## src/rtl/projective_pixel_writer_pkg.sv

```systemverilog
// Shared constants, the queued write-word record and the drain FSM states.
package projective_pixel_writer_pkg;

   localparam int FRAME_W        = 640;
   localparam int FRAME_H        = 480;
   localparam int WORDS_PER_LINE = 320;
   localparam int PIXEL_W        = 18;
   localparam int ADDR_W         = 19;
   localparam int DATA_W         = 2 * PIXEL_W;
   localparam int BE_W           = 2;

   // One ZBT write: {bank, line offset}, {odd pixel, even pixel}, half-word enables.
   typedef struct packed {
      logic [ADDR_W-1:0] addr;
      logic [DATA_W-1:0] data;
      logic [BE_W-1:0]   be;
   } word_t;

   localparam int WORD_W = $bits(word_t);

   typedef enum logic {
      ST_WRITE,
      ST_DRAIN
   } state_t;

endpackage

```

## src/rtl/projective_pixel_writer_fifo.sv

```systemverilog
// Synchronous write-word queue; head is visible combinationally on rd_data.
module pixel_write_fifo
   import projective_pixel_writer_pkg::*;
#(
   parameter int DEPTH = 8,
   parameter int WIDTH = WORD_W
) (
   input  logic                   clk,
   input  logic                   reset_n,
   input  logic                   push,
   input  logic [WIDTH-1:0]       wr_data,
   input  logic                   pop,
   output logic [WIDTH-1:0]       rd_data,
   output logic                   full,
   output logic                   empty,
   output logic [$clog2(DEPTH):0] count
);

   localparam int AW = $clog2(DEPTH);

   logic [WIDTH-1:0] store [DEPTH];
   logic [AW-1:0]    wr_ptr;
   logic [AW-1:0]    rd_ptr;
   logic             wr_en;
   logic             rd_en;

   assign full    = (count == (AW+1)'(DEPTH));
   assign empty   = (count == '0);
   assign rd_en   = pop && !empty;
   // A full queue still takes a word when the head leaves in the same cycle.
   assign wr_en   = push && (!full || rd_en);
   assign rd_data = store[rd_ptr];

   // Pointer and occupancy bookkeeping.
   always_ff @(posedge clk or negedge reset_n) begin
      if (!reset_n) begin
         wr_ptr <= '0;
         rd_ptr <= '0;
         count  <= '0;
      end else begin
         if (wr_en) wr_ptr <= wr_ptr + 1'b1;
         if (rd_en) rd_ptr <= rd_ptr + 1'b1;
         case ({wr_en, rd_en})
            2'b10:   count <= count + 1'b1;
            2'b01:   count <= count - 1'b1;
            default: count <= count;
         endcase
      end
   end

   // Word storage; contents are meaningless while the queue is empty.
   always_ff @(posedge clk) begin
      if (wr_en) store[wr_ptr] <= wr_data;
   end

endmodule

```

## src/rtl/projective_pixel_writer.sv

```systemverilog
// Pairs addressed pixels into 36-bit ZBT words, queues them for the SRAM
// write port and swaps display/write banks once a frame has drained.
module projective_pixel_writer #(
   parameter int FIFO_DEPTH = 8,
   parameter int FRAME_W    = projective_pixel_writer_pkg::FRAME_W,
   parameter int FRAME_H    = projective_pixel_writer_pkg::FRAME_H
) (
   input  logic        clk,
   input  logic        reset_n,
   input  logic        frame_flag,
   input  logic        pixel_flag,
   input  logic [17:0] pixel_in,
   input  logic [9:0]  pixel_x,
   input  logic [8:0]  pixel_y,
   output logic        mem_we,
   output logic [18:0] mem_addr,
   output logic [35:0] mem_data,
   output logic [1:0]  mem_be,
   input  logic        mem_ready,
   output logic        display_bank,
   output logic        frame_done,
   output logic        overflow,
   output logic        oob_drop
);

   import projective_pixel_writer_pkg::*;

   localparam int         CNT_W   = $clog2(FIFO_DEPTH) + 1;
   localparam logic [9:0] X_LIMIT = 10'(FRAME_W);
   localparam logic [8:0] Y_LIMIT = 9'(FRAME_H);

   // y*320 built from two shifts so no multiplier is inferred.
   function automatic logic [ADDR_W-1:0] word_addr(input logic       bank,
                                                   input logic [8:0] y,
                                                   input logic [9:0] x);
      logic [17:0] row_base;
      row_base = {1'b0, y, 8'b0} + {3'b0, y, 6'b0};
      return {bank, row_base + {9'b0, x[9:1]}};
   endfunction

   logic               hold_vld;
   logic               hold_bank;
   logic [9:0]         hold_x;
   logic [8:0]         hold_y;
   logic [PIXEL_W-1:0] hold_pix;

   logic       in_range;
   logic       pix_ok;
   logic       pair_hit;
   logic       flush;
   logic       push;
   logic       push_acc;
   logic       pop;
   logic       drop;
   logic       load_hold;
   word_t      push_word;
   word_t      head_word;
   logic       fifo_full;
   logic       fifo_empty;
   logic [CNT_W-1:0] fifo_count;
   logic [CNT_W-1:0] stale_cnt;
   logic [CNT_W-1:0] stale_nxt;
   logic [CNT_W-1:0] stale_load;

   state_t state;
   state_t state_nxt;
   logic   write_bank;
   logic   wbank_nxt;
   logic   disp_nxt;
   logic   done_nxt;

   // Pairing decision and construction of the (single) word enqueued this cycle.
   always_comb begin
      in_range  = (pixel_x < X_LIMIT) && (pixel_y < Y_LIMIT);
      pix_ok    = pixel_flag && in_range;
      // A frame boundary never pairs: the held pixel belongs to the old bank.
      pair_hit  = pix_ok && !frame_flag && hold_vld &&
                  (pixel_y == hold_y) && (pixel_x[9:1] == hold_x[9:1]) &&
                  (pixel_x[0] != hold_x[0]);
      flush     = hold_vld && !pair_hit && (frame_flag || pix_ok);
      push      = pair_hit || flush;
      load_hold = pix_ok && !pair_hit;

      push_word      = '0;
      push_word.addr = word_addr(hold_bank, hold_y, hold_x);
      if (pair_hit) begin
         push_word.data = pixel_x[0] ? {pixel_in, hold_pix} : {hold_pix, pixel_in};
         push_word.be   = 2'b11;
      end else if (hold_x[0]) begin
         push_word.data = {hold_pix, {PIXEL_W{1'b0}}};
         push_word.be   = 2'b10;
      end else begin
         push_word.data = {{PIXEL_W{1'b0}}, hold_pix};
         push_word.be   = 2'b01;
      end
   end

   assign pop        = !fifo_empty && mem_ready;
   assign push_acc   = push && (!fifo_full || pop);
   assign drop       = push && fifo_full && !pop;
   // Words belonging to the closing frame: what stays queued after this edge.
   assign stale_load = fifo_count + CNT_W'(push_acc) - CNT_W'(pop);

   pixel_write_fifo #(
      .DEPTH (FIFO_DEPTH),
      .WIDTH (WORD_W)
   ) u_fifo (
      .clk     (clk),
      .reset_n (reset_n),
      .push    (push_acc),
      .wr_data (push_word),
      .pop     (pop),
      .rd_data (head_word),
      .full    (fifo_full),
      .empty   (fifo_empty),
      .count   (fifo_count)
   );

   assign mem_we   = !fifo_empty;
   assign mem_addr = fifo_empty ? '0 : head_word.addr;
   assign mem_data = fifo_empty ? '0 : head_word.data;
   assign mem_be   = fifo_empty ? '0 : head_word.be;

   // Drain FSM: bank swap on frame_flag, display update once old words are gone.
   always_comb begin
      state_nxt = state;
      stale_nxt = stale_cnt;
      wbank_nxt = write_bank;
      disp_nxt  = display_bank;
      done_nxt  = 1'b0;
      if (frame_flag) begin
         wbank_nxt = ~write_bank;
         if (stale_load == '0) begin
            state_nxt = ST_WRITE;
            stale_nxt = '0;
            disp_nxt  = write_bank;
            done_nxt  = 1'b1;
         end else begin
            state_nxt = ST_DRAIN;
            stale_nxt = stale_load;
         end
      end else if ((state == ST_DRAIN) && pop) begin
         if (stale_cnt == CNT_W'(1)) begin
            state_nxt = ST_WRITE;
            stale_nxt = '0;
            disp_nxt  = ~write_bank;
            done_nxt  = 1'b1;
         end else begin
            stale_nxt = stale_cnt - 1'b1;
         end
      end
   end

   // Control state: FSM, banks, hold occupancy and status flags.
   always_ff @(posedge clk or negedge reset_n) begin
      if (!reset_n) begin
         state        <= ST_WRITE;
         stale_cnt    <= '0;
         write_bank   <= 1'b0;
         display_bank <= 1'b1;
         frame_done   <= 1'b0;
         overflow     <= 1'b0;
         oob_drop     <= 1'b0;
         hold_vld     <= 1'b0;
      end else begin
         state        <= state_nxt;
         stale_cnt    <= stale_nxt;
         write_bank   <= wbank_nxt;
         display_bank <= disp_nxt;
         frame_done   <= done_nxt;
         oob_drop     <= pixel_flag && !in_range;
         if (drop)            overflow <= 1'b1;
         else if (frame_flag) overflow <= 1'b0;
         if (load_hold)                   hold_vld <= 1'b1;
         else if (frame_flag || pair_hit) hold_vld <= 1'b0;
      end
   end

   // Hold register payload; only meaningful while hold_vld is set.
   always_ff @(posedge clk) begin
      if (load_hold) begin
         hold_x    <= pixel_x;
         hold_y    <= pixel_y;
         hold_pix  <= pixel_in;
         hold_bank <= frame_flag ? ~write_bank : write_bank;
      end
   end

endmodule
```

## config.mk

```make
export PLATFORM = asap7
export DESIGN_NAME = projective_pixel_writer
export DESIGN_NICKNAME = d
export VERILOG_FILES = /design/src/rtl/projective_pixel_writer_pkg.sv /design/src/rtl/projective_pixel_writer_fifo.sv /design/src/rtl/projective_pixel_writer.sv
export SDC_FILE = /design/constraint.sdc
export NUM_CORES = 1
export LEC_CHECK = 0
export ABC_AREA = 1
export BUFFER_PORTS_ARGS = -buffer_cell BUFx2_ASAP7_75t_R
export CAP_MARGIN = 20
export CELL_PAD_IN_SITES_DETAIL_PLACEMENT = 0
export CELL_PAD_IN_SITES_GLOBAL_PLACEMENT = 1
export CORE_MARGIN = 1
export CORE_UTILIZATION = 45
export CORNER = TC
export CTS_CLUSTER_SIZE = 24
export DETAILED_ROUTE_END_ITERATION = 16
export PLACE_DENSITY = 0.74
export REMOVE_ABC_BUFFERS = 1
export SETUP_SLACK_MARGIN = 20.0
export SLEW_MARGIN = 20
export SYNTH_ARGS = -nofsm -noshare
export SYNTH_HDL_FRONTEND = slang
export SYNTH_SLANG_ARGS = --single-unit
```

## constraint.sdc

```tcl
# times in ps, capacitances in fF
create_clock -name clk -period 520 [get_ports clk]
set_input_delay 26 -clock clk [delete_from_list [all_inputs] [get_ports clk]]
set_output_delay 26 -clock clk [all_outputs]
set_load 0.5 [all_outputs]
```

## asap7_excerpts/config.mk

```make
# Some lines of asap7/config.mk
# The design's config.mk overrides what is set with ?=.
export DONT_USE_CELLS          = *x1p*_ASAP7* *xp*_ASAP7*
export DONT_USE_CELLS          += SDF* ICG*
export MIN_ROUTING_LAYER       ?= M2
export MIN_CLK_ROUTING_LAYER   ?= M4
export MAX_ROUTING_LAYER       ?= M7
```

## asap7_excerpts/tech.lef

```lef
# Some lines of asap7/lef/asap7_tech_1x_201209.lef
LAYER M1
  TYPE ROUTING ;
  DIRECTION VERTICAL ;
  PITCH 0.036 ;
  WIDTH 0.018 ;
END M1
LAYER M2
  TYPE ROUTING ;
  DIRECTION HORIZONTAL ;
  WIDTH 0.018 ;
  PITCH 0.045 0.036 ;
END M2
LAYER M3
  TYPE ROUTING ;
  DIRECTION VERTICAL ;
  PITCH 0.036 ;
  WIDTH 0.018 ;
END M3
LAYER M4
  TYPE ROUTING ;
  DIRECTION HORIZONTAL ;
  PITCH 0.048 ;
  WIDTH 0.024 ;
END M4
LAYER M5
  TYPE ROUTING ;
  DIRECTION VERTICAL ;
  PITCH 0.048 ;
  WIDTH 0.024 ;
END M5
LAYER M6
  TYPE ROUTING ;
  DIRECTION HORIZONTAL ;
  PITCH 0.064 ;
  WIDTH 0.032 ;
END M6
LAYER M7
  TYPE ROUTING ;
  DIRECTION VERTICAL ;
  PITCH 0.064 ;
  WIDTH 0.032 ;
  TYPE ROUTING ;
  DIRECTION VERTICAL ;
END M7
# Some lines of asap7/lef/asap7sc7p5t_28_R_1x_220121a.lef
SITE asap7sc7p5t
  CLASS CORE ;
  SIZE 0.054 BY 0.270 ;
END asap7sc7p5t
```

## asap7_excerpts/setRC.tcl

```tcl
# Some lines of asap7/setRC.tcl
# kohm/um and fF/um, for estimates until the routed wires are extracted.
set_layer_rc -layer M2 -resistance 4.62311E-02 -capacitance 1.84542E-01
set_layer_rc -layer M3 -resistance 3.63251E-02 -capacitance 1.53955E-01
set_layer_rc -layer M4 -resistance 2.03083E-02 -capacitance 1.89434E-01
set_layer_rc -layer M5 -resistance 1.93005E-02 -capacitance 1.71593E-01
set_layer_rc -layer M6 -resistance 1.18619E-02 -capacitance 1.76146E-01
set_layer_rc -layer M7 -resistance 1.25311E-02 -capacitance 1.47030E-01
set_wire_rc -signal -resistance 3.23151E-02 -capacitance 1.73323E-01
set_wire_rc -clock -resistance 5.13971E-02 -capacitance 1.44549E-01
```

## asap7_excerpts/cells.lib

```liberty
/* An excerpt, not the whole library; the values are those that the flow read. It holds, for a
   selection of cell families, the type with the most total area after synthesis of the first run.
   It also covers part of the worst setup path after synthesis of the first run. Some of that path's
   arcs have their delay table, in full. Of an arc's conditions, only those that set its delay on
   the path are kept. The other tables are samples, cut to their first index points. Units and
   nominal conditions, the same in each file, are given once. Other cells, attributes and tables are
   omitted. */
/* asap7/lib/NLDM/asap7sc7p5t_AO_RVT_TT_nldm_211120.lib.gz */
library (asap7sc7p5t_AO_RVT_TT_nldm_211120) {
  delay_model : table_lookup;
  capacitive_load_unit (1,ff);
  leakage_power_unit : "1pW";
  time_unit : "1ps";
  voltage_unit : "1V";
  nom_temperature : 25;
  nom_voltage : 0.7;
  operating_conditions (PVT_0P7V_25C) {
    process : 1;
    temperature : 25;
    voltage : 0.7;
  }
  power_lut_template (power_template_7x7_x1) {
    variable_1 : input_transition_time;
    variable_2 : total_output_net_capacitance;
  }
  cell (AOI21x1_ASAP7_75t_R) {
    area : 0.11664;
    leakage_power () {
      value : 126.959;
    }
    pin (Y) {
      direction : output;
      function : "(!A1 * !B) + (!A2 * !B)";
      internal_power () {
        related_pin : "B";
        when : "(!A1 * !A2)";
        rise_power (power_template_7x7_x1) {
          index_1 ("5, 10, 20");
          index_2 ("0.36, 0.72");
          values ( \
            "0.253657, 0.257604", \
            "0.247912, 0.252821", \
            "0.24765, 0.247589" \
          );
        }
      }
    }
    pin (A1) {
      direction : input;
      capacitance : 1.11252;
      rise_capacitance : 1.09883;
      fall_capacitance : 1.11252;
    }
    pin (A2) {
      direction : input;
      capacitance : 0.963289;
      rise_capacitance : 0.963289;
      fall_capacitance : 0.962465;
    }
    pin (B) {
      direction : input;
      capacitance : 1.13437;
      rise_capacitance : 1.13437;
      fall_capacitance : 1.1324;
    }
  }
}
/* asap7/lib/NLDM/asap7sc7p5t_INVBUF_RVT_TT_nldm_220122.lib.gz */
library (asap7sc7p5t_INVBUF_RVT_TT_nldm_211120) {
  lu_table_template (delay_template_7x7_x1) {
    variable_1 : input_net_transition;
    variable_2 : total_output_net_capacitance;
  }
  cell (BUFx2_ASAP7_75t_R) {
    area : 0.0729;
    leakage_power () {
      value : 136.426;
    }
    pin (Y) {
      direction : output;
      function : "A";
    }
    pin (A) {
      direction : input;
      capacitance : 0.534279;
      rise_capacitance : 0.534279;
      fall_capacitance : 0.53423;
    }
  }
  cell (INVx1_ASAP7_75t_R) {
    area : 0.04374;
    pin (Y) {
      direction : output;
      function : "!A";
      timing () {
        related_pin : "A";
        timing_sense : negative_unate;
        timing_type : combinational;
        cell_fall (delay_template_7x7_x1) {
          index_1 ("5, 10, 20, 40, 80, 160, 320");
          index_2 ("0.72, 1.44, 2.88, 5.76, 11.52, 23.04, 46.08");
          values ( \
            "6.00518, 8.39622, 13.0781, 22.4237, 41.1426, 78.379, 153.031", \
            "7.71302, 10.1596, 14.8368, 24.1492, 42.761, 80.0613, 154.617", \
            "10.1061, 13.3743, 18.4017, 27.697, 46.399, 83.5346, 158.105", \
            "13.269, 17.8226, 24.5832, 35.049, 53.655, 90.7296, 165.181", \
            "17.3575, 23.7179, 33.1966, 47.1425, 68.0362, 105.158, 179.514", \
            "22.5185, 31.2389, 44.3655, 63.7283, 92.1292, 134.491, 208.906", \
            "28.6074, 40.4989, 58.5851, 85.3283, 124.678, 182.428, 267.697" \
          );
        }
      }
    }
    pin (A) {
      direction : input;
      capacitance : 0.619928;
      rise_capacitance : 0.619928;
      fall_capacitance : 0.619647;
    }
  }
}
/* asap7/lib/NLDM/asap7sc7p5t_SEQ_RVT_TT_nldm_220123.lib */
library (asap7sc7p5t_SEQ_RVT_TT_nldm_220123) {
  power_lut_template (passive_power_template_7x1) {
    variable_1 : input_transition_time;
  }
  cell (DFFHQNx1_ASAP7_75t_R) {
    area : 0.2916;
    leakage_power () {
      value : 229.737;
    }
    pin (QN) {
      direction : output;
      function : "IQN";
    }
    pin (CLK) {
      direction : input;
      capacitance : 0.474736;
      rise_capacitance : 0.474467;
      fall_capacitance : 0.474736;
      internal_power () {
        when : "(!D * !QN)";
        fall_power (passive_power_template_7x1) {
          index_1 ("5, 10, 20");
          values ( \
            "0.573837, 0.570405, 0.564506" \
          );
        }
      }
    }
    pin (D) {
      direction : input;
      capacitance : 0.558822;
      rise_capacitance : 0.558822;
      fall_capacitance : 0.555706;
    }
    ff (IQN,IQNN) {
      clocked_on : "CLK";
      next_state : "!D";
    }
  }
}
/* asap7/lib/NLDM/asap7sc7p5t_SIMPLE_RVT_TT_nldm_211120.lib.gz */
library (asap7sc7p5t_SIMPLE_RVT_TT_nldm_211120) {
  lu_table_template (delay_template_7x7_x1) {
    variable_1 : input_net_transition;
    variable_2 : total_output_net_capacitance;
  }
  cell (AND2x2_ASAP7_75t_R) {
    area : 0.08748;
    leakage_power () {
      value : 149.786;
    }
    pin (Y) {
      direction : output;
      function : "(A * B)";
    }
    pin (A) {
      direction : input;
      capacitance : 0.483326;
      rise_capacitance : 0.483326;
      fall_capacitance : 0.470103;
    }
    pin (B) {
      direction : input;
      capacitance : 0.526322;
      rise_capacitance : 0.526025;
      fall_capacitance : 0.526322;
    }
  }
  cell (FAx1_ASAP7_75t_R) {
    area : 0.20412;
    pin (CON) {
      direction : output;
      function : "(!A * !B) + (!A * !CI) + (!B * !CI)";
    }
    pin (SN) {
      direction : output;
      function : "(A * B * !CI) + (A * !B * CI) + (!A * B * CI) + (!A * !B * !CI)";
      timing () {
        related_pin : "CI";
        timing_sense : positive_unate;
        timing_type : combinational;
        when : "(A * !B)";
        cell_rise (delay_template_7x7_x1) {
          index_1 ("5, 10, 20, 40, 80, 160, 320");
          index_2 ("0.72, 1.44, 2.88, 5.76, 11.52, 23.04, 46.08");
          values ( \
            "34.3885, 47.2193, 72.7181, 123.609, 225.25, 428.707, 835.12", \
            "35.89, 48.6914, 74.2647, 125.187, 226.877, 430.037, 836.721", \
            "38.7299, 51.8091, 77.2825, 128.524, 230.091, 433.257, 839.835", \
            "44.0567, 57.8318, 83.7153, 134.337, 236.245, 439.271, 845.92", \
            "52.5308, 67.8266, 96.0809, 147.543, 248.952, 453.355, 860.197", \
            "63.9024, 82.0724, 114.234, 171.471, 275.354, 477.231, 886.614", \
            "78.4557, 100.234, 139.526, 206.513, 322.354, 530.306, 940.816" \
          );
        }
      }
    }
    pin (A) {
      direction : input;
      capacitance : 1.82696;
      rise_capacitance : 1.82329;
      fall_capacitance : 1.82696;
    }
    pin (B) {
      direction : input;
      capacitance : 1.99671;
      rise_capacitance : 1.99586;
      fall_capacitance : 1.99671;
    }
    pin (CI) {
      direction : input;
      capacitance : 1.49446;
      rise_capacitance : 1.4923;
      fall_capacitance : 1.49446;
    }
  }
  cell (NOR2x1_ASAP7_75t_R) {
    area : 0.08748;
    leakage_power () {
      value : 82.0628;
    }
    pin (Y) {
      direction : output;
      function : "(!A * !B)";
    }
    pin (A) {
      direction : input;
      capacitance : 1.00136;
      rise_capacitance : 0.963743;
      fall_capacitance : 1.00136;
    }
    pin (B) {
      direction : input;
      capacitance : 1.01718;
      rise_capacitance : 1.01718;
      fall_capacitance : 1.01471;
    }
  }
}
```

# ---- The excerpt's cells in the synthesized netlist of the first run
# cell n area_um2
set synth_cells_by_type {}
lappend synth_cells_by_type {DFFHQNx1 494 144.050}
lappend synth_cells_by_type {AOI21x1 442 51.555}
lappend synth_cells_by_type {NOR2x1 382 33.417}
lappend synth_cells_by_type {AND2x2 242 21.170}
lappend synth_cells_by_type {BUFx2 172 12.539}
lappend synth_cells_by_type {INVx1 246 10.760}
lappend synth_cells_by_type {FAx1 7 1.429}
lappend synth_cells_by_type {{other types (32)} 884 98.196}
lappend synth_cells_by_type {total 2869 373.117}

# ---- Cell delays on the worst setup path before layout of the first run
# No wires, ideal clock.
dict set report synth_path_start {
  kind {register to register}
  launch_clk_at_ps 0.0
}
# cell pins edge_in_out in_slew_ps fanout load_cap_fF arc_delay_ps
set synth_path_arcs {}
lappend synth_path_arcs {DFFHQNx1 {CLK -> QN} {rise -> fall} 0.0 5 4.46 64.0}
lappend synth_path_arcs {INVx1 {A -> Y} {fall -> rise} 45.0 2 3.32 31.4}
lappend synth_path_arcs {FAx1 {CI -> SN} {rise -> rise} 38.6 2 1.93 66.3}
lappend synth_path_arcs {NOR2x1 {A -> Y} {rise -> fall} 66.9 1 1.83 29.0}
lappend synth_path_arcs {FAx1 {A -> CON} {fall -> rise} 30.2 2 1.64 34.0}
lappend synth_path_arcs {INVx1 {A -> Y} {rise -> fall} 50.2 1 1.83 21.3}
lappend synth_path_arcs {FAx1 {A -> CON} {fall -> rise} 23.7 2 1.59 31.9}
lappend synth_path_arcs {INVx1 {A -> Y} {rise -> fall} 50.7 1 0.55 13.2}
lappend synth_path_arcs {AO21x1 {A1 -> Y} {fall -> fall} 14.7 1 0.99 23.9}
lappend synth_path_arcs {NAND2x1 {B -> Y} {fall -> rise} 11.7 2 1.86 15.5}
lappend synth_path_arcs {NOR2x1 {B -> Y} {rise -> fall} 23.9 1 0.55 11.6}
lappend synth_path_arcs {OA21x2 {A1 -> Y} {fall -> fall} 13.2 1 0.92 24.7}
lappend synth_path_arcs {XOR2x2 {A -> Y} {fall -> fall} 9.6 8 7.70 40.4}
lappend synth_path_arcs {AOI21x1 {A2 -> Y} {fall -> rise} 32.3 1 0.56 15.5}
dict set report synth_capture {
  t_arrival_ps 422.6
  required_time_ps 498.9
  path_slack_ps 76.2
}

==> results of run 1 <==
final cells by class:
cell class	count	share of cell area, %
clock buffer	45	2.99
tie	21	0.227
clock inverter	7	0.122
sequential	515	37.6
multi-input combinational	1887	47.7
inverter	251	2.78
timing repair buffer	324	6.76
tap	266	1.92
logic make-up (layout without fill, tap and decap cells):
logic type      after synthesis  after routing  share of synthesized area [%]
compound gates              966            966                           28.0
xor+xnor                     48             48                           2.07
fa+ha+maj                     7              7                          0.383
buf+inv                     466            627                           7.54
flops                       515            515                           40.7
other cells                   1             21                         0.0117
simple gates                866            866                           21.2
cell usage after synthesis (all sizes together) (21+ instances only):
| master | n | share of area [%] |
|---|---|---|
| OAI21 | 91 | 2.8 |
| NAND2 | 56 | 1.3 |
| DFFHQN | 494 | 39 |
| OR3 | 57 | 1.3 |
| DFFASRHQN | 21 | 2.1 |
| AND3 | 77 | 1.8 |
| BUF | 215 | 4.6 |
| AO221 | 59 | 2.3 |
| XOR2 | 36 | 1.5 |
| AND2 | 243 | 5.7 |
| AOI21 | 442 | 14 |
| INV | 251 | 3.0 |
| NOR3 | 36 | 1.5 |
| OA21 | 43 | 1.2 |
| NOR2 | 385 | 9.1 |
| AO21 | 323 | 7.6 |
worst max-delay path: cells and delay by family, from the launching register on:
family	cells	cell delay (ps)
AO/OA/AOI/OAI	3	97
buffers and inverters	2	116
flip-flops	1	84
AND/OR/NAND/NOR	1	36
routing by layer:
metal  GRT usage, %  share of wire, %  wire [microns]  vias to the layer above
M1                -                 -               -                     9722
M2             26.5                40            3470                    14400
M3             22.3                49            4220                     1424
M4             1.93               9.1             783                      134
M5             1.15               1.5             131                        0
M6                0                 0               0                        0
M7                0                 0               0                        -
state kept, by name, summed over array words and instances, names as in the netlist, 3 cells and up:
| signal | cells |
|---|---|
| u_fifo.store | 456 |
| hold_pix | 18 |
| hold_x | 10 |
| hold_y | 9 |
| stale_cnt | 4 |
| u_fifo.count | 4 |
| u_fifo.rd_ptr | 3 |
| u_fifo.wr_ptr | 3 |
power by group:
part           internal [uW]  leakage (uW)  switching (uW)
Combinational           1480         0.180            1630
Clock                    493        0.0193             418
Sequential              2190         0.117             318
Total                   4170         0.316            2360
per-stage QoR:
step	hold slack [ps]	TNS (ps)	util [%]	worst slack, ps	area, sq um
floorplan	-0.668	-151662	-	-966	357
global placement	45.3	0	46.2	30.1	379
detailed placement	45.6	0	46.2	21.6	380
CTS	0.853	0	49.1	25.1	404
global route	0.967	0	49.2	21.4	405
finish	3.92	0	49.2	42.4	405
layout by cell type, fill, tap and decap left out, types with 4 or more instances in the layout:
cell         Yosys  routed
DFFASRHQNx1     21      21
BUFx16f          0      26
BUFx10           0       9
AO21x1         323     323
BUFx2          172     263
NAND3x1          4       4
OAI21x1         91      91
NAND2x1         55      55
XOR2x2          36      36
TIEHIx1          1      21
AND3x1          77      77
FAx1             7       7
INVx2            4      11
XNOR2x2         10      10
INVx3            0       8
OA21x2          43      43
BUFx3           29      33
DFFHQNx1       494     494
BUFx24           0       6
INVx1          246     238
AND2x2         242     242
AOI21x1        442     442
BUFx4f           3       4
NOR3x1          36      36
OR3x1           57      57
AO221x1         59      59
NOR2x1         382     382
BUFx6f          11      24
worst paths after layout:
path | endpoint | slack [ps] | cells past startpoint
worst max-delay path | mem_addr[13] | 42 | 6
worst min-delay path | hold_x[0] | 4 | 3
worst max register to register | u_fifo.store[7][1] | 65 | 8
worst min register to register | u_fifo.store[0][49] | 52 | 1
max in group asynchronous | display_bank | 448 | 6
min in group asynchronous | u_fifo.count[0] | 14 | 6
timing repair:
| action | in CTS | in global routing |
|---|---|---|
| hold buffers | 155 | 0 |
| endpoints found under the setup margin | 0 | 6 |
| resized for setup | 0 | 1 |
| hold endpoints to repair | 69 | 0 |
| setup buffers | 0 | 3 |
==> results by group, run 1 <==
Synthesis
  – #FFs+latches synth: 515
  – Synthesized cell area: 373 sq um
  – Yosys cell types: 39
  – Sequential share of the synthesized area: 40.7%
  – Ys Warns: 1
  – Ys flop type: DFFHQNx1
  – Synthesized instance count: 2869
  – Asr flop ratio synth: 4.08%
  – Avg Cell Area, Syn: 0.130 sq um

Worst setup path
  – Max stage delay on crit path: 93 ps
  – Critical path class: reg -> out
  – Setup crit start: u_fifo.rd_ptr[0]
  – R2R Path Start: u_fifo.count[1]
  – Crit path arrival time: 452 ps
  – Crit start category: flop
  – Slowest CP cell: BUFx3
  – Worst endpoint required time: 494 ps
  – Crit path cell chain: BUFx3 -> NOR2x1 -> AO21x1 -> AO221x1 -> OA211x2 -> BUFx2
  – Crit path max fanout: 65
  – CP endpoint kind: primary output

Finish
  – Fillers: 4092
  – Nets@finish: 3078
  – ANT cells: 0
  – Layout Cells excl Fill: 3316
  – Register area: 152 sq um
  – Fraction of layout cells with a size suffix above 1: 23.9%
  – P&R area growth vs syn: 8.50%
  – Multi-input logic area: 193 sq um

Clock network
  – H-tree depth: 1
  – Clk sink count: 515
  – Clock Latency Late Sink: 102 ps
  – Clock Tree Buf Depth: 3
  – CTS tree: built
  – Clock tree root buffer cell: BUFx8
  – Inserted Clock Buffers: 29
  – Reg clk slew, reported paths: 17 ps

GRT
  – First-pass GRT wire length: 13.1 mm
  – Largest net degree at the start of global routing: 108
  – Number of global-route vias before repair: 23500
  – Grt total ovfl: 0
  – GRT Overall Usage: 10.7%

Pwr
  – Tot Pwr: 6530 uW
  – Pleak: 0.316 uW
  – PwrDens: 16100 nW/um^2
  – Peak supply drop: 7900 uV

Drt
  – Antenna-violating nets left: 0
  – Initial DRC Count: 447
  – Routed wire length per instance: 2.59 microns
  – Post-DR vias/cell: 7.73
  – 1st-pass router iterations: 4
  – Via count: 25600
  – Final wirelength: 8.60 mm
  – DRC: 0

Floorplanning
  – Die height: 30.8 microns
  – Core area: 822 sq um
  – Die width: 30.8 microns
  – Row count: 106
  – Initial Util: 45.4%
  – I/O pins: 104
  – Die Footprint: 948 sq um

Timing
  – Fin. max-slew vios: 0
  – Clock Skews: 10.8 ps
  – Tcrit/Tclk final: 91.9%
  – # setup viols final: 0
  – Minimum clock period: 478 ps
  – Slew margin rel.: 29.5%
  – Fin. Hold Viols: 0
  – RSZ-0062 raised after global routing: false
  – Max Freq: 2090 MHz
  – Slew @ Worst Pin: 226 ps

Run
  – Number of max-cap violations: 0

Placed design
  – Placed insts: 3104
  – IO Port Bufs: 103
  – Final GP Congestion: 0.542
  – Post-DP HPWL: 4.86 mm

Hold path
  – Hold path start: pixel_x[0]
  – Worst min path class: in -> reg

Outcome
  – Status: finished, final reports clean
Power figures use the tool's default switching activity.
==> run 2: changes to the inputs <==
--- a/config.mk
+++ b/config.mk
@@ -13,6 +13,7 @@
 export CORE_MARGIN = 1
 export CORE_UTILIZATION = 45
 export CORNER = TC
+export CTS_CLUSTER_DIAMETER = 15
 export CTS_CLUSTER_SIZE = 24
 export DETAILED_ROUTE_END_ITERATION = 16
 export PLACE_DENSITY = 0.74
@@ -21,4 +22,6 @@
 export SLEW_MARGIN = 20
 export SYNTH_ARGS = -nofsm -noshare
 export SYNTH_HDL_FRONTEND = slang
+export SYNTH_HIERARCHICAL = 1
+export SYNTH_MINIMUM_KEEP_SIZE = 0
 export SYNTH_SLANG_ARGS = --single-unit
==> run 2 against run 1 <==
Net effect:
- die area up 9.9%
- maximum frequency is 0.85% lower
- clock skew up 0.98 ps
- highest routed layer unchanged
==> results by group, run 2 <==
Finish
  – Max FFs per register: 456 (unchanged)
  – Commonest non-fill, non-tap cells in the layout: OAI21x1, INVx1, DFFHQNx1
  – Commonest non-fill, non-tap cell in the layout: OAI21x1
  – Fillers: 4553 (+11%)
  – Nets@finish: 3352 (+8.9%)
  – ANT cells: 0 (unchanged)
  – P&R area growth vs syn: 3.57%
  – Top reg by flops: u_fifo/store
  – Largest regs: u_fifo/store (456), hold_pix (18), hold_x (10)
  – Final core occ: 47.2% (-2.1 points)
  – Fraction of layout cells with a size suffix above 1: 16.7% (-7.2 points)

Synthesis
  – #FFs+latches synth: 515 (unchanged)
  – Synthesized instance count: 3231 (+13%)
  – Most common library cells after synthesis: OAI21x1, INVx1, DFFHQNx1, AO21x1, OR3x1
  – Ys flop type: DFFHQNx1
  – Ys Warns: 33 (+32)
  – Yosys cell types: 44 (+13%)
  – Post-synth top area share: 34.9% (-3.7 points)
  – Synthesized cell area: 413 sq um (+11%)
  – Avg Cell Area, Syn: 0.128 sq um (-1.8%)
  – Cell with the most instances after synthesis: OAI21x1
  – Asr flop ratio synth: 4.08% (unchanged)
  – Sequential share of the synthesized area: 36.8% (-3.9 points)
  – Dominant cells by area after synthesis: DFFHQNx1, OAI21x1, AO21x1, INVx1, OR3x1
  – Cell taking the most area after synthesis: DFFHQNx1

Floorplanning
  – Core area: 906 sq um (+10%)
  – Die Footprint: 1040 sq um (+9.9%)
  – Die width: 32.3 microns (+4.8%)
  – I/O pins: 104 (unchanged)
  – Initial Util: 45.5% (+0.16 points)
  – Die height: 32.3 microns (+4.8%)
  – Row count: 111 (+4.7%)

Worst setup path
  – Critical Path Sink: u_fifo/store[3][11]
  – Crit start category: flop
  – Critical path class: reg -> reg
  – Crit path arrival time: 564 ps (+112 ps)
  – CP endpoint kind: flop
  – Setup crit start: u_fifo/count[3]
  – R2R Path Start: u_fifo/count[3]
  – Path depth of the worst reg2reg path: 14 (+6)
  – Worst endpoint required time: 602 ps (+108 ps)
  – Reg2reg end: u_fifo/store[3][11]
  – Crit path max fanout: 88 (+35%)
  – R2R Setup Slk: 38 ps (-26 ps)

Run
  – Number of max-cap violations: 0 (unchanged)

Timing
  – Tcrit/Tclk final: 92.6% (+0.79 points)
  – Fin. Hold Viols: 0 (unchanged)
  – Fin. max-slew vios: 0 (unchanged)
  – Minimum clock period: 482 ps (+4.11 ps)
  – Fin worst setup slack: 38.3 ps (-4.11 ps)
  – Clock Skews: 11.8 ps (+0.977 ps)
  – Slew margin rel.: 26.0% (-3.5 points)
  – Slew @ Worst Pin: 237 ps (+11.1 ps)
  – Max Freq: 2080 MHz (-0.85%)
  – # setup viols final: 0 (unchanged)
  – RSZ-0062 raised after global routing: false

Placed design
  – Post-DP HPWL: 5.86 mm (+20%)
  – IO Port Bufs: 103 (unchanged)
  – Setup WS pre-CTS: 27.6 ps (+5.97 ps)
  – Final GP Congestion: 0.552 (+1.8%)

Drt
  – Final wirelength: 10.5 mm (+22%)
  – M2 wire length: 4.08 mm (+18%)
  – M4 WL: 1.02 mm (+30%)
  – 1st-pass router iterations: 4 (unchanged)
  – Initial DRC Count: 518 (+16%)
  – Post-DR vias/cell: 8.26 (+6.8%)
  – Routed wire length per instance: 2.92 microns (+13%)
  – Antenna-violating nets left: 0 (unchanged)
  – Routed wl M3: 5.25 mm (+25%)
  – Via count: 29600 (+15%)
  – DRC: 0 (unchanged)

Outcome
  – Status: finished, final reports clean

GRT
  – GRT Overall Usage: 11.8% (+1.1 points)
  – First-pass GRT wire length: 15.6 mm (+19%)
  – Grt total ovfl: 0 (unchanged)
  – Largest net degree at the start of global routing: 116 (+7.4%)
  – Number of global-route vias before repair: 27100 (+15%)

Pwr
  – PwrDens: 15700 nW/um^2 (-2.8%)
  – Pleak: 0.336 uW (+6.2%)
  – Peak supply drop: 10100 uV (+28%)

Clock network
  – Reg clk slew, reported paths: 20 ps (+3 ps)
  – H-tree depth: 1 (unchanged)
  – CTS tree: built
  – Clock Latency Late Sink: 100 ps (-2 ps)
  – Clock tree root buffer cell: BUFx8
  – Inserted Clock Buffers: 25 (-14%)
  – Clk sink count: 515 (unchanged)
  – Clock Tree Buf Depth: 3 (unchanged)

Hold path
  – Worst min path class: in -> reg
## run 2: changes by cell type in the layout (fill, tap and decap cells not counted), sizes merged, moves of 126 or more
cell   delta
OAI21   +610
AOI21   -394
NOR2    -303
INV     +258
AND2    -172
OR3     +126
## run 2: repair_timing
| action | CTS | global route |
|---|---|---|
| hold buffers | 105 | 0 |
| endpoints found under the setup margin | 0 | 72 |
| setup buffers | 0 | 10 |
| gates resized for setup | 0 | 0 |
| hold endpoints to repair | 114 | 0 |
## run 2: final cells by class
type / count / area (sq um) / share of cell area [%]
clock buffer: 29 / 7.87 / 1.84
clock inverter: 1 / 0.350 / 0.0819
inverter: 516 / 22.8 / 5.33
multi-input combinational: 1922 / 209 / 49.0
sequential: 515 / 152 / 35.6
tap: 278 / 8.11 / 1.90
tie: 21 / 0.919 / 0.215
timing repair buffer: 301 / 26.0 / 6.08
## run 2: power by group
group          internal, uW  leakage [uW]  total, uW  switching, uW
sequential             2140         0.116       2400            266
combinational          1430         0.208       3590           2160
clock                   321        0.0125        714            393
total                  3880         0.336       6710           2820
## run 2: worst max-delay path: stages (launching register included)
cell	delay [ps]
DFFASRHQNx1	75
NAND2x1	21
NOR2x1	24
NOR2x2	24
INVx1	12
AND2x2	21
INVx1	10
NAND3x1	33
INVx1	29
INVx1	17
AOI21x1	28
BUFx3	33
BUFx10	34
AO21x1	47
NAND2x1	14
## run 2: logic make-up (layout without fill, tap and decap cells)
family	count (synthesis)	after routing	share of synthesized area [%]
compound gates	1352	1352	37.3
simple gates	515	515	11.2
fa+ha+maj	9	9	0.427
buf+inv	792	847	12.4
xor+xnor	46	46	1.81
other cells	2	21	0.0212
flops	515	515	36.8
## run 2: worst min path at each step
| stage | start | endpoint | slack, ps | cells past startpoint |
|---|---|---|---|---|
| finish | pixel_in[13] | hold_pix[13] | 4 | 6 |
| global route | pixel_in[11] | hold_pix[11] | 2 | 6 |
| CTS | pixel_in[17] | hold_pix[17] | 0.3 | 6 |
| detailed placement | reset_n | u_fifo/count[0] | 47 | 1 |
| global placement | reset_n | u_fifo/count[3] | 47 | 1 |
| floorplan | reset_n | display_bank | -0.7 | 0 |
## run 2: per-stage QoR
stage	hold slack [ps]	power, uW	TNS [ps]	cells	area, sq um
6_report	3.93	6710	0	3583	427
5_1_grt	1.94	6940	0	3583	427
4_1_cts	0.276	6700	0	3573	427
3_5_place_dp	47.0	6000	0	3438	411
3_3_place_gp	46.9	5950	0	3438	411
2_1_floorplan	-0.668	5370	-278491	2974	385
## run 2: layer usage
metal | vias to the layer above | track usage [%] | share of wire (%)
M5 | 0 | 0.923 | 1.0
M6 | 0 | 0 | 0
M7 | - | 0 | 0
M2 | 16800 | 29.0 | 39
M3 | 1792 | 25.1 | 50
M4 | 126 | 1.98 | 9.8
M1 | 10800 | - | -
==> run 3: changes to the inputs <==
--- a/config.mk
+++ b/config.mk
@@ -16,7 +16,7 @@
 export CTS_CLUSTER_DIAMETER = 15
 export CTS_CLUSTER_SIZE = 24
 export DETAILED_ROUTE_END_ITERATION = 16
-export PLACE_DENSITY = 0.74
+export PLACE_DENSITY = 0.85
 export REMOVE_ABC_BUFFERS = 1
 export SETUP_SLACK_MARGIN = 20.0
 export SLEW_MARGIN = 20
==> run 3 against run 2 <==
Net effect:
- die area stayed put
- final cell count is 0.20% lower
- hold slack worse by 0.45 ps
- wire length is 6.6% lower
- non-clock buffer count is 9 lower
- total power is 0.48% lower
- clock-buffer cell count is 1 higher
- core utilization hardly changed
- global-route usage is 0.79 points lower
- first-iteration DRC count is 4.6% higher
- final area hardly changed
- critical path type unchanged
- critical endpoint is now u_fifo/store[7][53]
- largest power group unchanged
- highest routed layer unchanged
==> results by group, run 3 (synthesized netlist as in run 2, its figures left out) <==
Clock network
  – Reg clk slew, reported paths: 19 ps (about the same)
  – CTS tree: built
  – Inserted Clock Buffers: 25 (unchanged)
  – Clock Latency Late Sink: 102 ps (about the same)
  – Clock Tree Buf Depth: 3 (unchanged)
  – H-tree depth: 1 (unchanged)
  – Clock tree root buffer cell: BUFx8
  – Clk sink count: 515 (unchanged)

Floorplanning
  – Initial Util: 45.5% (unchanged)
  – Die height: 32.3 microns (unchanged)
  – Row count: 111 (unchanged)
  – Die Footprint: 1040 sq um (unchanged)
  – I/O pins: 104 (unchanged)
  – Core area: 906 sq um (unchanged)
  – Die width: 32.3 microns (unchanged)

Drt
  – Routed wire length per instance: 2.73 microns (-6.4%)
  – Final wirelength: 9.77 mm (-6.6%)
  – Via count: 29300 (-0.88%)
  – 1st-pass router iterations: 4 (unchanged)
  – Antenna-violating nets left: 0 (unchanged)
  – DRC: 0 (unchanged)
  – M2 wire length: 3.86 mm (-5.3%)
  – Routed wl M3: 4.77 mm (-9.2%)
  – Initial DRC Count: 542 (+4.6%)
  – Post-DR vias/cell: 8.20 (-0.68%)
  – M4 WL: 999 microns (-2.2%)

Timing
  – Fin. max-slew vios: 0 (unchanged)
  – Tcrit/Tclk final: 92.4% (-0.25 points)
  – Slew @ Worst Pin: 224 ps (-12.3 ps)
  – Slew margin rel.: 29.9% (+3.9 points)
  – Max Freq: 2080 MHz (+0.27%)
  – Minimum clock period: 480 ps (-1.32 ps)
  – RSZ-0062 raised after global routing: false
  – Setup_tns: 0 ps (unchanged)
  – Fin worst setup slack: 39.6 ps (+1.32 ps)
  – # setup viols final: 0 (unchanged)
  – Clock Skews: 12.5 ps (+0.637 ps)
  – Fin. Hold Viols: 0 (unchanged)

Finish
  – Max FFs per register: 456 (unchanged)
  – Layout Cells excl Fill: 3576 (-0.20%)
  – Commonest non-fill, non-tap cells in the layout: OAI21x1, INVx1, DFFHQNx1
  – Fraction of layout cells with a size suffix above 1: 16.5% (-0.15 points)
  – Commonest non-fill, non-tap cell in the layout: OAI21x1
  – Largest regs: u_fifo/store (456), hold_pix (18), hold_x (10)
  – ANT cells: 0 (unchanged)
  – P&R area growth vs syn: 3.64% (about the same)
  – Final core occ: 47.2% (about the same)
  – Top reg by flops: u_fifo/store
  – Nets@finish: 3343 (-0.27%)

GRT
  – Grt total ovfl: 0 (unchanged)
  – Largest net degree at the start of global routing: 116 (unchanged)
  – Number of global-route vias before repair: 25700 (-5.3%)
  – First-pass GRT wire length: 14.6 mm (-6.2%)
  – GRT Overall Usage: 11.0% (-0.79 points)

Hold path
  – WHS Path Cells: 6 (unchanged)
  – Worst min path class: in -> reg

Worst setup path
  – Crit path cell chain: FAx1 -> FAx1 -> INVx1 -> MAJx2 -> AO21x1 -> FAx1 -> INVx1 -> FAx1 -> INVx1 -> AND3x1 -> AOI211x1 -> XOR2x2 -> INVx1 -> BUFx3 -> OAI21x1
  – Max stage delay on crit path: 74 ps (about the same)
  – Slowest CP cell: FAx1
  – CP endpoint kind: flop
  – Crit start category: flop
  – Crit path max fanout: 6 (-93%)
  – Path depth of the worst reg2reg path: 15 (+1)
  – Critical path class: reg -> reg
  – Worst endpoint required time: 603 ps (about the same)
  – Crit path arrival time: 563 ps (about the same)

Outcome
  – Status: finished, final reports clean

Pwr
  – Logic pwr share: 53.2% (-0.3 points)
  – Peak supply drop: 11600 uV (+15%)
  – Clk pwr share: 10.8% (+0.2 points)
  – Power Internal: 3890 uW (about the same)
  – Seq pwr share: 36.0% (about the same)
  – Pleak: 0.337 uW (+0.21%)
  – Switching share of power: 41.7% (-0.34 points)
  – PwrDens: 15600 nW/um^2 (-0.54%)
  – Switching power: 2790 uW (-1.3%)

Placed design
  – Final GP Congestion: 0.551 (-0.18%)
  – Setup WS pre-CTS: 32.7 ps (+5.14 ps)
  – IO Port Bufs: 103 (unchanged)
  – Placed insts: 3424 (-0.41%)
  – Post-DP HPWL: 5.34 mm (-8.8%)

Run
  – Number of max-cap violations: 0 (unchanged)
[run 3: routing by layer]
metal  vias up  global-route usage, %  share of wire (%)
M1       10800                      -                  -
M2       16700                   27.8                 40
M3        1729                   22.7                 49
M4         134                   1.87                 10
M5           0                   1.01                1.5
M6           0                      0                  0
M7           -                      0                  0
[run 3: worst paths after layout]
kind / from / endpoint / slack (ps)
setup / recovery: hold_x[9] / u_fifo/store[7][53] / 40
hold / removal: pixel_in[6] / hold_pix[6] / 3
setup reg to reg: hold_x[9] / u_fifo/store[7][53] / 40
hold reg to reg: hold_vld / hold_vld / 57
max in group asynchronous: reset_n / display_bank / 439
min in group asynchronous: reset_n / u_fifo/count[3] / 18
[run 3: per-stage QoR]
| stage | area [sq um] | power (uW) | hold slack, ps |
|---|---|---|---|
| 3_5_place_dp | 410 | 5960 | 48.5 |
| 3_3_place_gp | 410 | 5940 | 48.4 |
| 5_1_grt | 428 | 6910 | 0.353 |
| 6_report | 428 | 6670 | 3.48 |
| 2_1_floorplan | 385 | 5370 | -0.668 |
| 4_1_cts | 427 | 6660 | 0.171 |
[run 3: critical path, delay by kind of cell, from the launching register on]
family | cells | cell delay [ps]
flops | 1 | 68
xor+xnor | 1 | 24
compound gates | 3 | 56
simple gates | 1 | 21
fa+ha+maj | 5 | 189
buf+inv | 5 | 104
[run 3: power by group through the flow]
stage               Clock (uW)  Combinational, uW  Sequential [uW]
CTS                        722               3540             2400
finish                     721               3550             2400
global route               754               3730             2430
floorplan                    0               2820             2550
detailed placement           0               3500             2460
global placement             0               3480             2450
[run 3: timing repair]
item,in CTS,in global routing
gates resized for setup,0,1
hold endpoints to repair,151,0
setup buffers,2,9
endpoints found under the setup margin,50,239
pin swaps,0,3
hold buffers,109,0
cloned,0,0
[run 3: area by class of cell]
type | count | area (sq um)
tap | 278 | 8.11
fill | 4583 | 479
inverter | 516 | 22.8
tie | 21 | 0.919
clock inverter | 2 | 0.467
sequential | 515 | 152
multi-input combinational | 1922 | 209
timing repair buffer | 292 | 26.0
clock buffer | 30 | 7.99
